**config.mk**
```make
export PLATFORM = asap7
export DESIGN_NAME = dm_arbiter_flat
export DESIGN_NICKNAME = d
export VERILOG_FILES = /design/src/rtl/dm_pkg.sv /design/src/rtl/dm_arbiter_if.sv /design/src/rtl/dm_access_check.sv /design/src/rtl/dm_arbiter.sv /design/src/flat_wrapper.sv
export SDC_FILE = /design/constraint.sdc
export NUM_CORES = 1
export LEC_CHECK = 0
export BUFFER_PORTS_ARGS = -buffer_cell BUFx3_ASAP7_75t_R
export CAP_MARGIN = 20
export CORE_UTILIZATION = 43
export CORNER = BC
export CTS_BUF_LIST = BUFx16f_ASAP7_75t_R
export DETAILED_ROUTE_END_ITERATION = 12
export PLACE_DENSITY = 0.88
export REMOVE_ABC_BUFFERS = 1
export SYNTH_ARGS = -nofsm -noshare
export SYNTH_HDL_FRONTEND = slang
export SYNTH_SLANG_ARGS = --single-unit
```
**constraint.sdc**
```tcl
# times in ps, capacitances in fF
create_clock -name clk -period 400 [get_ports clk]
set_input_delay 60 -clock clk [delete_from_list [all_inputs] [get_ports clk]]
set_output_delay 60 -clock clk [all_outputs]
set_load 3 [all_outputs]
```
**src/rtl/dm_pkg.sv**
```systemverilog
// Shared definitions for the data-memory arbiter: store-type codes,
// owner state encoding and the default legal address limit.
package dm_pkg;

  localparam logic [2:0] ST_WORD = 3'd0;
  localparam logic [2:0] ST_HALF = 3'd1;
  localparam logic [2:0] ST_BYTE = 3'd2;

  // First illegal byte address: 2048 words of data memory.
  localparam logic [31:0] ADDR_LIMIT_DEFAULT = 32'h0000_2000;

  // Winner of the previous cycle.
  typedef enum logic [1:0] {
    IDLE = 2'd0,
    CPU  = 2'd1,
    DMA  = 2'd2
  } owner_e;

endpackage

```
**src/rtl/dm_arbiter_if.sv**
```systemverilog
// Bundle of the CPU, DMA and data-memory signals around the arbiter.
// slave: the arbiter itself; master: requesters plus the memory.
interface dm_arbiter_if;
  import dm_pkg::*;

  logic        cpu_req;
  logic        cpu_we;
  logic [2:0]  cpu_type;
  logic [31:0] cpu_addr;
  logic [31:0] cpu_wdata;
  logic [31:0] cpu_rdata;
  logic        cpu_stall;

  logic        dma_req;
  logic        dma_we;
  logic [2:0]  dma_type;
  logic [31:0] dma_addr;
  logic [31:0] dma_wdata;
  logic        dma_gnt;
  logic [31:0] dma_rdata;
  logic        dma_rvalid;

  logic        err;
  owner_e      owner;

  logic        MemWrite;
  logic [2:0]  StoreType;
  logic [31:0] Addr;
  logic [31:0] DataW;
  logic [31:0] DataR;

  modport slave (
    input  cpu_req, cpu_we, cpu_type, cpu_addr, cpu_wdata,
    input  dma_req, dma_we, dma_type, dma_addr, dma_wdata,
    input  DataR,
    output cpu_rdata, cpu_stall, dma_gnt, dma_rdata, dma_rvalid,
    output err, owner, MemWrite, StoreType, Addr, DataW
  );

  modport master (
    output cpu_req, cpu_we, cpu_type, cpu_addr, cpu_wdata,
    output dma_req, dma_we, dma_type, dma_addr, dma_wdata,
    output DataR,
    input  cpu_rdata, cpu_stall, dma_gnt, dma_rdata, dma_rvalid,
    input  err, owner, MemWrite, StoreType, Addr, DataW
  );

endinterface

```
**src/rtl/dm_access_check.sv**
```systemverilog
// Combinational legality check for one requester: address below the
// limit, a known store type, and natural alignment for that type.
module dm_access_check
  import dm_pkg::*;
#(
  parameter logic [31:0] ADDR_LIMIT = ADDR_LIMIT_DEFAULT
) (
  input  logic [31:0] addr,
  input  logic [2:0]  stype,
  output logic        legal
);

  logic aligned;

  // Alignment requirement depends on access size; unknown types never pass.
  always_comb begin
    // NOTE: every combinational output gets a default first so no path infers a latch.
    aligned = 1'b0;
    case (stype)
      ST_WORD: aligned = (addr[1:0] == 2'b00);
      ST_HALF: aligned = ~addr[0];
      ST_BYTE: aligned = 1'b1;
      default: aligned = 1'b0;
    endcase
  end

  assign legal = (addr < ADDR_LIMIT) && aligned;

endmodule

```
**src/rtl/dm_arbiter.sv**
```systemverilog
// Single-cycle arbiter sharing the data memory port between the CPU MEM
// stage and a DMA/debug requester. CPU has priority; when the macro
// DM_ARB_FAIR_EN is defined a starvation counter forces a DMA grant after
// STARVE_MAX contended cycles won back-to-back by the CPU.
module dm_arbiter
  import dm_pkg::*;
#(
  parameter int unsigned STARVE_MAX = 4,
  parameter logic [31:0] ADDR_LIMIT = ADDR_LIMIT_DEFAULT
) (
  input  logic         clk,
  input  logic         reset,
  dm_arbiter_if.slave  bus
);

  if (STARVE_MAX < 1 || STARVE_MAX > 15) begin : g_starve_range
    $error("dm_arbiter: STARVE_MAX must be within 1..15");
  end

  owner_e      owner_q, owner_d;
  logic        cpu_legal, dma_legal;
  logic        cpu_gnt, dma_gnt;
  logic        force_dma;
  logic        err_q, rvalid_q;
  logic [31:0] rdata_q;

  dm_access_check #(.ADDR_LIMIT(ADDR_LIMIT)) u_cpu_check (
    .addr  (bus.cpu_addr),
    .stype (bus.cpu_type),
    .legal (cpu_legal)
  );

  dm_access_check #(.ADDR_LIMIT(ADDR_LIMIT)) u_dma_check (
    .addr  (bus.dma_addr),
    .stype (bus.dma_type),
    .legal (dma_legal)
  );

`ifdef DM_ARB_FAIR_EN
  logic [3:0] starve_cnt;

  assign force_dma = bus.cpu_req & bus.dma_req & (starve_cnt == 4'(STARVE_MAX));

  // Count contended cycles the CPU wins; clear once DMA is let in or stops asking.
  always_ff @(posedge clk or negedge reset) begin
    if (!reset) begin
      starve_cnt <= 4'd0;
    end else if (!bus.dma_req || force_dma) begin
      starve_cnt <= 4'd0;
    end else if (bus.cpu_req) begin
      starve_cnt <= starve_cnt + 4'd1;
    end
  end
`else
  assign force_dma = 1'b0;
`endif

  // Grant decision and next owner; the CPU wins unless DMA is being forced.
  always_comb begin
    cpu_gnt = 1'b0;
    dma_gnt = 1'b0;
    owner_d = IDLE;
    if (bus.cpu_req && !force_dma) begin
      cpu_gnt = 1'b1;
      owner_d = CPU;
    end else if (bus.dma_req) begin
      dma_gnt = 1'b1;
      owner_d = DMA;
    end
  end

  // Memory-side mux: everything from the winner, all zero when idle.
  always_comb begin
    bus.MemWrite  = 1'b0;
    bus.StoreType = 3'd0;
    bus.Addr      = 32'd0;
    bus.DataW     = 32'd0;
    if (cpu_gnt) begin
      bus.MemWrite  = bus.cpu_we & cpu_legal;
      bus.StoreType = bus.cpu_type;
      bus.Addr      = bus.cpu_addr;
      bus.DataW     = bus.cpu_wdata;
    end else if (dma_gnt) begin
      bus.MemWrite  = bus.dma_we & dma_legal;
      bus.StoreType = bus.dma_type;
      bus.Addr      = bus.dma_addr;
      bus.DataW     = bus.dma_wdata;
    end
  end

  // Owner register plus the one-cycle err / DMA read-return pipeline.
  always_ff @(posedge clk or negedge reset) begin
    if (!reset) begin
      // NOTE: rdata_q is a plain data register, so it resets with the rest; no RAM here.
      owner_q  <= IDLE;
      err_q    <= 1'b0;
      rvalid_q <= 1'b0;
      rdata_q  <= 32'd0;
    end else begin
      // NOTE: non-blocking so every register samples pre-edge values.
      owner_q  <= owner_d;
      err_q    <= (cpu_gnt & ~cpu_legal) | (dma_gnt & ~dma_legal);
      rvalid_q <= dma_gnt & ~bus.dma_we;
      if (dma_gnt && !bus.dma_we) begin
        rdata_q <= dma_legal ? bus.DataR : 32'd0;
      end
    end
  end

  assign bus.cpu_rdata  = cpu_gnt ? bus.DataR : 32'd0;
  assign bus.cpu_stall  = bus.cpu_req & ~cpu_gnt;
  assign bus.dma_gnt    = dma_gnt;
  assign bus.dma_rdata  = rdata_q;
  assign bus.dma_rvalid = rvalid_q;
  assign bus.err        = err_q;
  assign bus.owner      = owner_q;

endmodule

```
**src/flat_wrapper.sv**
```systemverilog
// flat-port wrapper written by rule: the top's interface ports become plain ports
module dm_arbiter_flat import dm_pkg::*;
#(
  parameter int unsigned STARVE_MAX = 4,
  parameter logic [31:0] ADDR_LIMIT = ADDR_LIMIT_DEFAULT
)
  (clk, reset, bus_cpu_req, bus_cpu_we, bus_cpu_type, bus_cpu_addr, bus_cpu_wdata, bus_dma_req, bus_dma_we, bus_dma_type, bus_dma_addr, bus_dma_wdata, bus_DataR, bus_cpu_rdata, bus_cpu_stall, bus_dma_gnt, bus_dma_rdata, bus_dma_rvalid, bus_err, bus_owner, bus_MemWrite, bus_StoreType, bus_Addr, bus_DataW);
  dm_arbiter_if bus_i ();
  input  logic clk;
  input  logic reset;
  input wire logic [$bits(bus_i.cpu_req)-1:0] bus_cpu_req;
  input wire logic [$bits(bus_i.cpu_we)-1:0] bus_cpu_we;
  input wire logic [$bits(bus_i.cpu_type)-1:0] bus_cpu_type;
  input wire logic [$bits(bus_i.cpu_addr)-1:0] bus_cpu_addr;
  input wire logic [$bits(bus_i.cpu_wdata)-1:0] bus_cpu_wdata;
  input wire logic [$bits(bus_i.dma_req)-1:0] bus_dma_req;
  input wire logic [$bits(bus_i.dma_we)-1:0] bus_dma_we;
  input wire logic [$bits(bus_i.dma_type)-1:0] bus_dma_type;
  input wire logic [$bits(bus_i.dma_addr)-1:0] bus_dma_addr;
  input wire logic [$bits(bus_i.dma_wdata)-1:0] bus_dma_wdata;
  input wire logic [$bits(bus_i.DataR)-1:0] bus_DataR;
  output wire logic [$bits(bus_i.cpu_rdata)-1:0] bus_cpu_rdata;
  output wire logic [$bits(bus_i.cpu_stall)-1:0] bus_cpu_stall;
  output wire logic [$bits(bus_i.dma_gnt)-1:0] bus_dma_gnt;
  output wire logic [$bits(bus_i.dma_rdata)-1:0] bus_dma_rdata;
  output wire logic [$bits(bus_i.dma_rvalid)-1:0] bus_dma_rvalid;
  output wire logic [$bits(bus_i.err)-1:0] bus_err;
  output wire logic [$bits(bus_i.owner)-1:0] bus_owner;
  output wire logic [$bits(bus_i.MemWrite)-1:0] bus_MemWrite;
  output wire logic [$bits(bus_i.StoreType)-1:0] bus_StoreType;
  output wire logic [$bits(bus_i.Addr)-1:0] bus_Addr;
  output wire logic [$bits(bus_i.DataW)-1:0] bus_DataW;
  assign bus_i.cpu_req = bus_cpu_req;
  assign bus_i.cpu_we = bus_cpu_we;
  assign bus_i.cpu_type = bus_cpu_type;
  assign bus_i.cpu_addr = bus_cpu_addr;
  assign bus_i.cpu_wdata = bus_cpu_wdata;
  assign bus_i.dma_req = bus_dma_req;
  assign bus_i.dma_we = bus_dma_we;
  assign bus_i.dma_type = bus_dma_type;
  assign bus_i.dma_addr = bus_dma_addr;
  assign bus_i.dma_wdata = bus_dma_wdata;
  assign bus_i.DataR = bus_DataR;
  assign bus_cpu_rdata = bus_i.cpu_rdata;
  assign bus_cpu_stall = bus_i.cpu_stall;
  assign bus_dma_gnt = bus_i.dma_gnt;
  assign bus_dma_rdata = bus_i.dma_rdata;
  assign bus_dma_rvalid = bus_i.dma_rvalid;
  assign bus_err = bus_i.err;
  assign bus_owner = bus_i.owner;
  assign bus_MemWrite = bus_i.MemWrite;
  assign bus_StoreType = bus_i.StoreType;
  assign bus_Addr = bus_i.Addr;
  assign bus_DataW = bus_i.DataW;
  dm_arbiter #(.STARVE_MAX(STARVE_MAX), .ADDR_LIMIT(ADDR_LIMIT)) u_core (.clk(clk), .reset(reset), .bus(bus_i));
endmodule
```
=== Yosys cells after proc, flatten, opt, wreduce, memory -nomap -nowiden ===
Index checks and enable logic that the tools add are counted.

* Flip-flop bits (word level): 36
* Input port bits: 172

* Multiplexer cells: 17
* Order comparisons: 2
* Reductions and logical operators: 8
* Eq/ne operators: 4
* Bitwise gates (word level): 13

{| class="wikitable"
|+ Operators with widths
! operator !! number
|-
| two-way mux 32 bit || 6
|-
| < comparator 32 x 14 -> 1 bit, second input constant || 2
|-
| AND 1 bit || 6
|-
| == test 3 x 1 -> 1 bit, second input constant || 2
|-
| == test 3 x 2 -> 1 bit, second input constant || 2
|-
| zero test 3 bit || 2
|-
| two-way mux 3 bit || 2
|-
| NOT 1 bit || 6
|-
| case mux 1 bit (3 select lines) || 2
|-
| two-way mux 1 bit || 5
|-
| zero test 2 bit || 2
|-
| two-way mux 2 bit || 2
|-
| logical AND 1 bit || 3
|-
| zero test 1 bit || 1
|-
| OR 1 bit || 1
|}

=== Depth between registers and ports, before layout ===
Gate-level depths: netlist (run 1).

* Word-level depth: 6
* Depth in mapped cells: 7
* Gate-level depth less buffers: 5

=== Modules after synthesis ===
Synthesis (run 1) repeated with hierarchy kept, for this count alone.

* Cell total of the unflattened synthesis: 405
* Area, all modules: 46.962 um2

{| class="wikitable"
|+ Modules (own cells, without submodules)
! module !! times used !! cells each !! area an instance (um2)
|-
| dm_arbiter || 1 || 385 || 44.921
|-
| dm_access_check || 2 || 10 || 1.021
|}

=== Least setup slack after synthesis (run 1) ===
No wires, ideal clock.

* Path type: input port to output port
* Start point: input port bus_dma_addr[22]
* End point: output port bus_MemWrite
* Stages on the path: 6
* Data required time: 340.0 ps
* Data arrival time: 194.6 ps
* Path slack: 145.4 ps
* Cells stage by stage: OR4x1 OR5x1 OR4x1 BUFx6f BUFx12f OAI22x1

* Word-level cells in the longest chain between the ends: 5

{| class="wikitable"
|+ RTL lines
! item !! RTL line !! source
|-
| from (decl) || flat_wrapper.sv:19 || <nowiki>input wire logic [$bits(bus_i.dma_addr)-1:0] bus_dma_addr;</nowiki>
|-
| < comparator 32 x 14 -> 1 bit || dm_access_check.sv:27 || <nowiki>assign legal = (addr < ADDR_LIMIT) && aligned;</nowiki>
|-
| logical AND 1 bit || dm_access_check.sv:27 ||
|-
| AND 1 bit || dm_arbiter.sv:84 || <nowiki>bus.MemWrite = bus.dma_we & dma_legal;</nowiki>
|-
| two-way mux 1 bit || dm_arbiter.sv:83 || <nowiki>end else if (dma_gnt) begin</nowiki>
|-
| two-way mux 1 bit || dm_arbiter.sv:78 || <nowiki>if (cpu_gnt) begin</nowiki>
|-
| to (decl) || flat_wrapper.sv:29 || <nowiki>output wire logic [$bits(bus_i.MemWrite)-1:0] bus_MemWrite;</nowiki>
|}

Every way passes these cells.

=== Final worst setup path (run 1) ===
* Start point: input port bus_cpu_req
* End point: output port bus_DataW[27]

* Word-level cells in the longest chain between the ends: 3
* Elaborated cells between the ends (all ways): 4
* Those cells by class: 4 x mux

{| class="wikitable"
|+ RTL lines
! item !! RTL line !! source
|-
| from (decl) || flat_wrapper.sv:11 || <nowiki>input wire logic [$bits(bus_i.cpu_req)-1:0] bus_cpu_req;</nowiki>
|-
| two-way mux 1 bit || dm_arbiter.sv:63 || <nowiki>if (bus.cpu_req && !force_dma) begin</nowiki>
|-
| two-way mux 32 bit || dm_arbiter.sv:83 ||
|-
| two-way mux 32 bit * || dm_arbiter.sv:78 ||
|-
| to (decl) || flat_wrapper.sv:32 || <nowiki>output wire logic [$bits(bus_i.DataW)-1:0] bus_DataW;</nowiki>
|}

Mark *: on every way between the ends. The rest lies on a longest branch, timed or not.

==> results of run 1 <==
## cell usage in the layout, fill, tap and decap left out
master,Yosys,routed
BUFx3,1,311
AO21x1,73,73
AND3x1,68,67
INVx1,42,43
DFFASRHQNx1,36,36
TIEHIx1,1,36
NAND2x1,34,34
AND2x2,33,33
OAI22x1,33,33
OR4x1,9,9
BUFx16f,0,5
BUFx6f,1,3
OR5x1,2,2
OR4x2,1,1
AO22x1,1,1
AND3x2,0,1
TIELOx1,1,1
INVx3,0,1
INVx2,0,1
## routing by layer
metal	vias to the layer above	track usage, %
M3	523	22.8
M7	-	0
M5	2	9.96
M2	2448	23.2
M4	161	11.5
M6	0	0
M1	1867	-
## through the flow
| stage | total power, mW | hold WS (ps) | TNS (ps) | instances | area, um2 |
|---|---|---|---|---|---|
| after detailed placement | 0.272 | 38.7 | 0 | 755 | 71.3 |
| after floorplan | 0.158 | 37.4 | -2531 | 369 | 41.5 |
| final | 0.446 | 38.3 | 0 | 763 | 73.0 |
| after global placement | 0.271 | 38.3 | 0 | 755 | 71.3 |
| after global routing | 0.457 | 39.1 | 0 | 763 | 73.0 |
| after CTS | 0.446 | 39.0 | 0 | 763 | 73.0 |
## how the worst max path moves through the flow
stage | startpoint | endpoint | slack [ps] | depth (start not counted)
after floorplan | bus_cpu_req | u_core.bus.dma_rdata[0]$_DFFE_PN0P_ | -77 | 4
after detailed placement | bus_cpu_req | bus_DataW[29] | 102 | 6
final | bus_cpu_req | bus_DataW[27] | 96 | 6
after CTS | bus_cpu_req | bus_DataW[29] | 101 | 6
after global placement | bus_cpu_req | bus_Addr[11] | 104 | 6
after global routing | bus_cpu_req | bus_DataW[27] | 90 | 6
## cell type report
cell class              instances  area [um2]
multi-input cells             254        24.4
inverters                      42        1.84
fillers                       527        24.1
well taps                      72        2.10
repair buffers                314        27.6
clock inverters                 3       0.175
flip-flops and latches         36        13.6
tie cells                      37        1.62
clock buffers                   5        1.60
## sequential cells by signal (all words and copies together), names as in the netlist
name and cells:
u_core.bus.dma_rvalid 1, u_core.bus.owner 2, u_core.bus.dma_rdata 32, u_core.bus.err 1
## logic make-up (layout without fill, tap and decap cells)
family	Yosys count	count (layout)	synth area share, %
simple gates	147	147	30.1
other cells	2	37	0.202
compound gates	107	107	26.1
flops	36	36	31.4
buf+inv	80	364	12.1
## synthesized netlist by cell type, drive strengths merged
master / count
AO21: 73
AND3: 68
INV: 42
BUF: 38
DFFASRHQN: 36
NAND2: 34
AND2: 33
OAI22: 33
OR4: 10
OR5: 2
AO22: 1
TIEHI: 1
TIELO: 1
## power breakdown
group / total, mW / switching [mW] / internal [mW] / leakage, nW
clock network: 0.174 / 0.0576 / 0.116 / 1.73
registers: 0.0786 / 0.000526 / 0.0780 / 3.63
logic: 0.193 / 0.0882 / 0.105 / 39.6
==> results.yml, run 1 <==
timing:
  period_minus_slack_ps: 304
  relSlewSlack_pct: 58.3
  rsz0062_at_grt: "false"
  finalSetupViolCount: 0
  slew_violations: 0
  worstMarginPinSlew_ps: 134
  max_freq_ghz: 3.29
  worst_slack_ps: 96.0
  finalHoldViolCount: 0
  period_share_pct: 76.0
  skew_ps: 0
placement:
  dp_hpwl_mm: 1.40
  port-buffer-count: 308
  finalWeightedCongestion: 0.662
  place_ws_ps: 102
cells_and_area:
  utilization_pct: 75.2
  drive_above_1_share_pct: 51.5
  nets: 862
  area_growth_pct: 68.3
  num_antenna_cells: 0
setup_path:
  crit_required_ps: 340
  cp-start-kind: "input port"
  worstReg2RegStart: "u_core.bus.dma_rdata[30]$_DFFE_PN0P_"
  cp_max_fo: 44
  endpoint_kind: "output pin"
  cpPeakStageDelay_ps: 54
  cp_slowest_cell: "INVx1"
  rrSetupSlack_ps: 327
  criticalPathCategory: "in2out"
  path_delay_family: "buffers and inverters"
  cp_data_arrival_time_ps: 244
  crit_chain: "BUFx3, INVx1, BUFx6f, AND3x1, AO21x1, BUFx3"
  crit_top_cell: "BUFx3"
  r2r_end: "u_core.bus.dma_rdata[30]$_DFFE_PN0P_"
  worstPathBufferInverterCount: 4
  worstRegToRegCells: 1
cts:
  holdBufCountCts: 0
  cts_root_buf: "BUFx16f"
  path_clk_slew_ps: 8
  numClockSinks: 36
  clock_latency_ps: 31
  cts_resized: 0
  cts_tree: "done"
  cts_made_buffers: 5
  postCtsSetupBuffers: 0
  clockBufferDepth: 2
  htreeDepth: 2
detailed_routing:
  wl_per_cell_um: 2.17
  wl_mm: 1.65
  wl_m3_um: 667
  m4_length_um: 322
  vias_per_cell: 6.55
  ant_nets: 0
  drt_iter0_drc: 155
  dr.pass1.iters: 4
  vias: 5001
  wl_m2_um: 463
  drc: 0
floorplanning:
  io_pins: 310
  num_rows: 36
  die_h_um: 12.0
  die_x_um: 12.0
  start_util_pct: 44.7
  fp.dieArea_um2: 145
  core_um2: 97.1
yosys:
  ys_types: 17
  synth_top_area_share_pct: 31.4
  yosys.area.top_type: "DFFASRHQNx1"
  seq_area_frac_synth_pct: 31.4
  postSynthCellCount: 372
  synth_area_um2: 43.4
  ys_warn_count: 1
  synth_seq_cells: 36
  synthTopCellsByArea: "DFFASRHQNx1 (31%), AO21x1 (15%), AND3x1 (14%), OAI22x1 (11%), NAND2x1 (6.9%)"
  syn_area_per_cell_um2: 0.117
grt:
  grt_max_degree: 70
  grt_pass1_vias: 5020
  grt_pass1_wl_mm: 2.51
  grt_overflow: 0
  grt_use_total_pct: 13.4
pwr:
  p_leak_nw: 44.9
  ir_drop_mv: 4.75
  p_per_area_nw_per_um2: 6100
hold_path:
  hp-class: "in2async"
run_status:
  status: "completed"
job:
  cap_violations: 0
(Power assumes the default switching activity.)
==> run 2: changes to the inputs <==
--- a/config.mk
+++ b/config.mk
@@ -7,11 +7,11 @@
 export LEC_CHECK = 0
 export BUFFER_PORTS_ARGS = -buffer_cell BUFx3_ASAP7_75t_R
 export CAP_MARGIN = 20
-export CORE_UTILIZATION = 43
+export CORE_UTILIZATION = 40
 export CORNER = BC
 export CTS_BUF_LIST = BUFx16f_ASAP7_75t_R
 export DETAILED_ROUTE_END_ITERATION = 12
-export PLACE_DENSITY = 0.88
+export PLACE_DENSITY = 0.83
 export REMOVE_ABC_BUFFERS = 1
 export SYNTH_ARGS = -nofsm -noshare
 export SYNTH_HDL_FRONTEND = slang
==> constraint.sdc (replaced) <==
# times in ps, capacitances in fF
create_clock -name clk -period 315 [get_ports clk]
set_input_delay 47.25 -clock clk [delete_from_list [all_inputs] [get_ports clk]]
set_output_delay 47.25 -clock clk [all_outputs]
set_load 3 [all_outputs]
==> run 2 against run 1 <==
Against the previous run: sequential power grew 27%; clock skew is the same; core utilization down 6.3 points.
==> results.yml, run 2 (same netlist as run 1, synthesis figures left out) <==
setup_path:
  cp-start-kind: "input port"
  cp_max_fo: 102
  rrSetupSlack_ps: 242
  endpoint_kind: "output pin"
  cp_data_arrival_time_ps: 190
  criticalPathCategory: "in2out"
  crit_required_ps: 268
timing:
  max_freq_ghz: 4.21
  period_minus_slack_ps: 238
  relSlewSlack_pct: 44.9
  slew_violations: 0
  whs_ps: 26.9
  period_share_pct: 75.4
  finalHoldViolCount: 0
  rsz0062_at_grt: "false"
  worst_slack_ps: 77.4
  finalSetupViolCount: 0
  worstMarginPinSlew_ps: 176
  skew_ps: 0
pwr:
  ir_drop_mv: 6.49
  p_per_area_nw_per_um2: 7670
  p_leak_nw: 45.1
cts:
  numClockSinks: 36
  postCtsSetupBuffers: 0
  clock_latency_ps: 31
  path_clk_slew_ps: 8
  htreeDepth: 2
  cts_root_buf: "BUFx16f"
  cts_tree: "done"
  cts_resized: 0
  holdBufCountCts: 0
  cts_made_buffers: 5
  clockBufferDepth: 2
job:
  cap_violations: 0
grt:
  grt_use_total_pct: 12.5
  grt_pass1_wl_mm: 2.45
  grt_max_degree: 103
  grt_overflow: 0
  grt_pass1_vias: 5098
floorplanning:
  start_util_pct: 40.8
  fp.dieArea_um2: 154
  die_x_um: 12.4
  core_um2: 106
  io_pins: 310
  num_rows: 38
  die_h_um: 12.4
detailed_routing:
  vias_per_cell: 6.51
  wl_mm: 1.63
  vias: 4991
  drc: 0
  dr.pass1.iters: 5
  drt_iter0_drc: 122
  wl_per_cell_um: 2.12
  ant_nets: 0
cells_and_area:
  mostFrequentLayoutCell: "BUFx3"
  drive_above_1_share_pct: 51.7
  area_growth_pct: 68.9
  layout_common_cells: "BUFx3 (310), AO21x1 (73), AND3x1 (67), INVx1 (42)"
  fill_cells: 587
  nets: 863
  largest_reg_flops: 32
  num_antenna_cells: 0
placement:
  port-buffer-count: 308
  finalWeightedCongestion: 0.643
  dp_hpwl_mm: 1.37
  place_ws_ps: 69.7
hold_path:
  hp-class: "in2async"
run_status:
  status: "completed"
==> run 2: power breakdown <==
part	switching (mW)	total, mW	internal, mW
Clock	0.0706	0.217	0.146
Combinational	0.111	0.246	0.135
Sequential	0.000653	0.0998	0.0992
Total	0.183	0.563	0.380
==> run 2: critical path, cell delays in order <==
cell	delay, ps
BUFx3	11
BUFx6f	20
AND2x2	43
BUFx3	16
==> run 2: final cells by class <==
cell class	count	area, um2	area share (%)
timing repair buffer	315	27.8	38.0
multi-input combinational	254	24.4	33.3
sequential	36	13.6	18.6
tap	76	2.22	3.02
inverter	42	1.84	2.51
tie	37	1.62	2.21
clock buffer	5	1.60	2.19
clock inverter	2	0.117	0.159
==> run 2: path summary, 6_finish.rpt <==
| kind | end | depth (start not counted) | from |
|---|---|---|---|
| min in group clk | u_core.bus.dma_rdata[21]$_DFFE_PN0P_ | 3 | bus_DataR[21] |
| max in group asynchronous | u_core.bus.dma_rdata[21]$_DFFE_PN0P_ | 1 | reset |
| worst max register to register | u_core.bus.dma_rdata[5]$_DFFE_PN0P_ | 1 | u_core.bus.dma_rdata[5]$_DFFE_PN0P_ |
| worst min register to register | u_core.bus.dma_rdata[19]$_DFFE_PN0P_ | 1 | u_core.bus.dma_rdata[19]$_DFFE_PN0P_ |
| worst max-delay path | bus_cpu_rdata[31] | 4 | bus_cpu_req |
| worst min-delay path | u_core.bus.dma_rdata[12]$_DFFE_PN0P_ | 1 | reset |
==> run 2: layer usage <==
metal	part of all wire, %	routed length [um]	GRT usage [%]
M2	26	426	21.2
M3	42	684	22.3
M4	21	345	11.4
M5	11	172	7.65
M6	0	0	0
M7	0	0	0
==> run 2: through the flow <==
step	area, um2	std cells	total power, mW	TNS, ps	util, %
global route	73.3	767	0.578	0	68.9
finish	73.3	767	0.563	0	68.9
floorplan	41.5	369	0.201	-4915	-
global placement	71.6	760	0.345	0	67.3
CTS	73.3	767	0.564	0	68.9
detailed placement	71.6	760	0.346	0	67.3
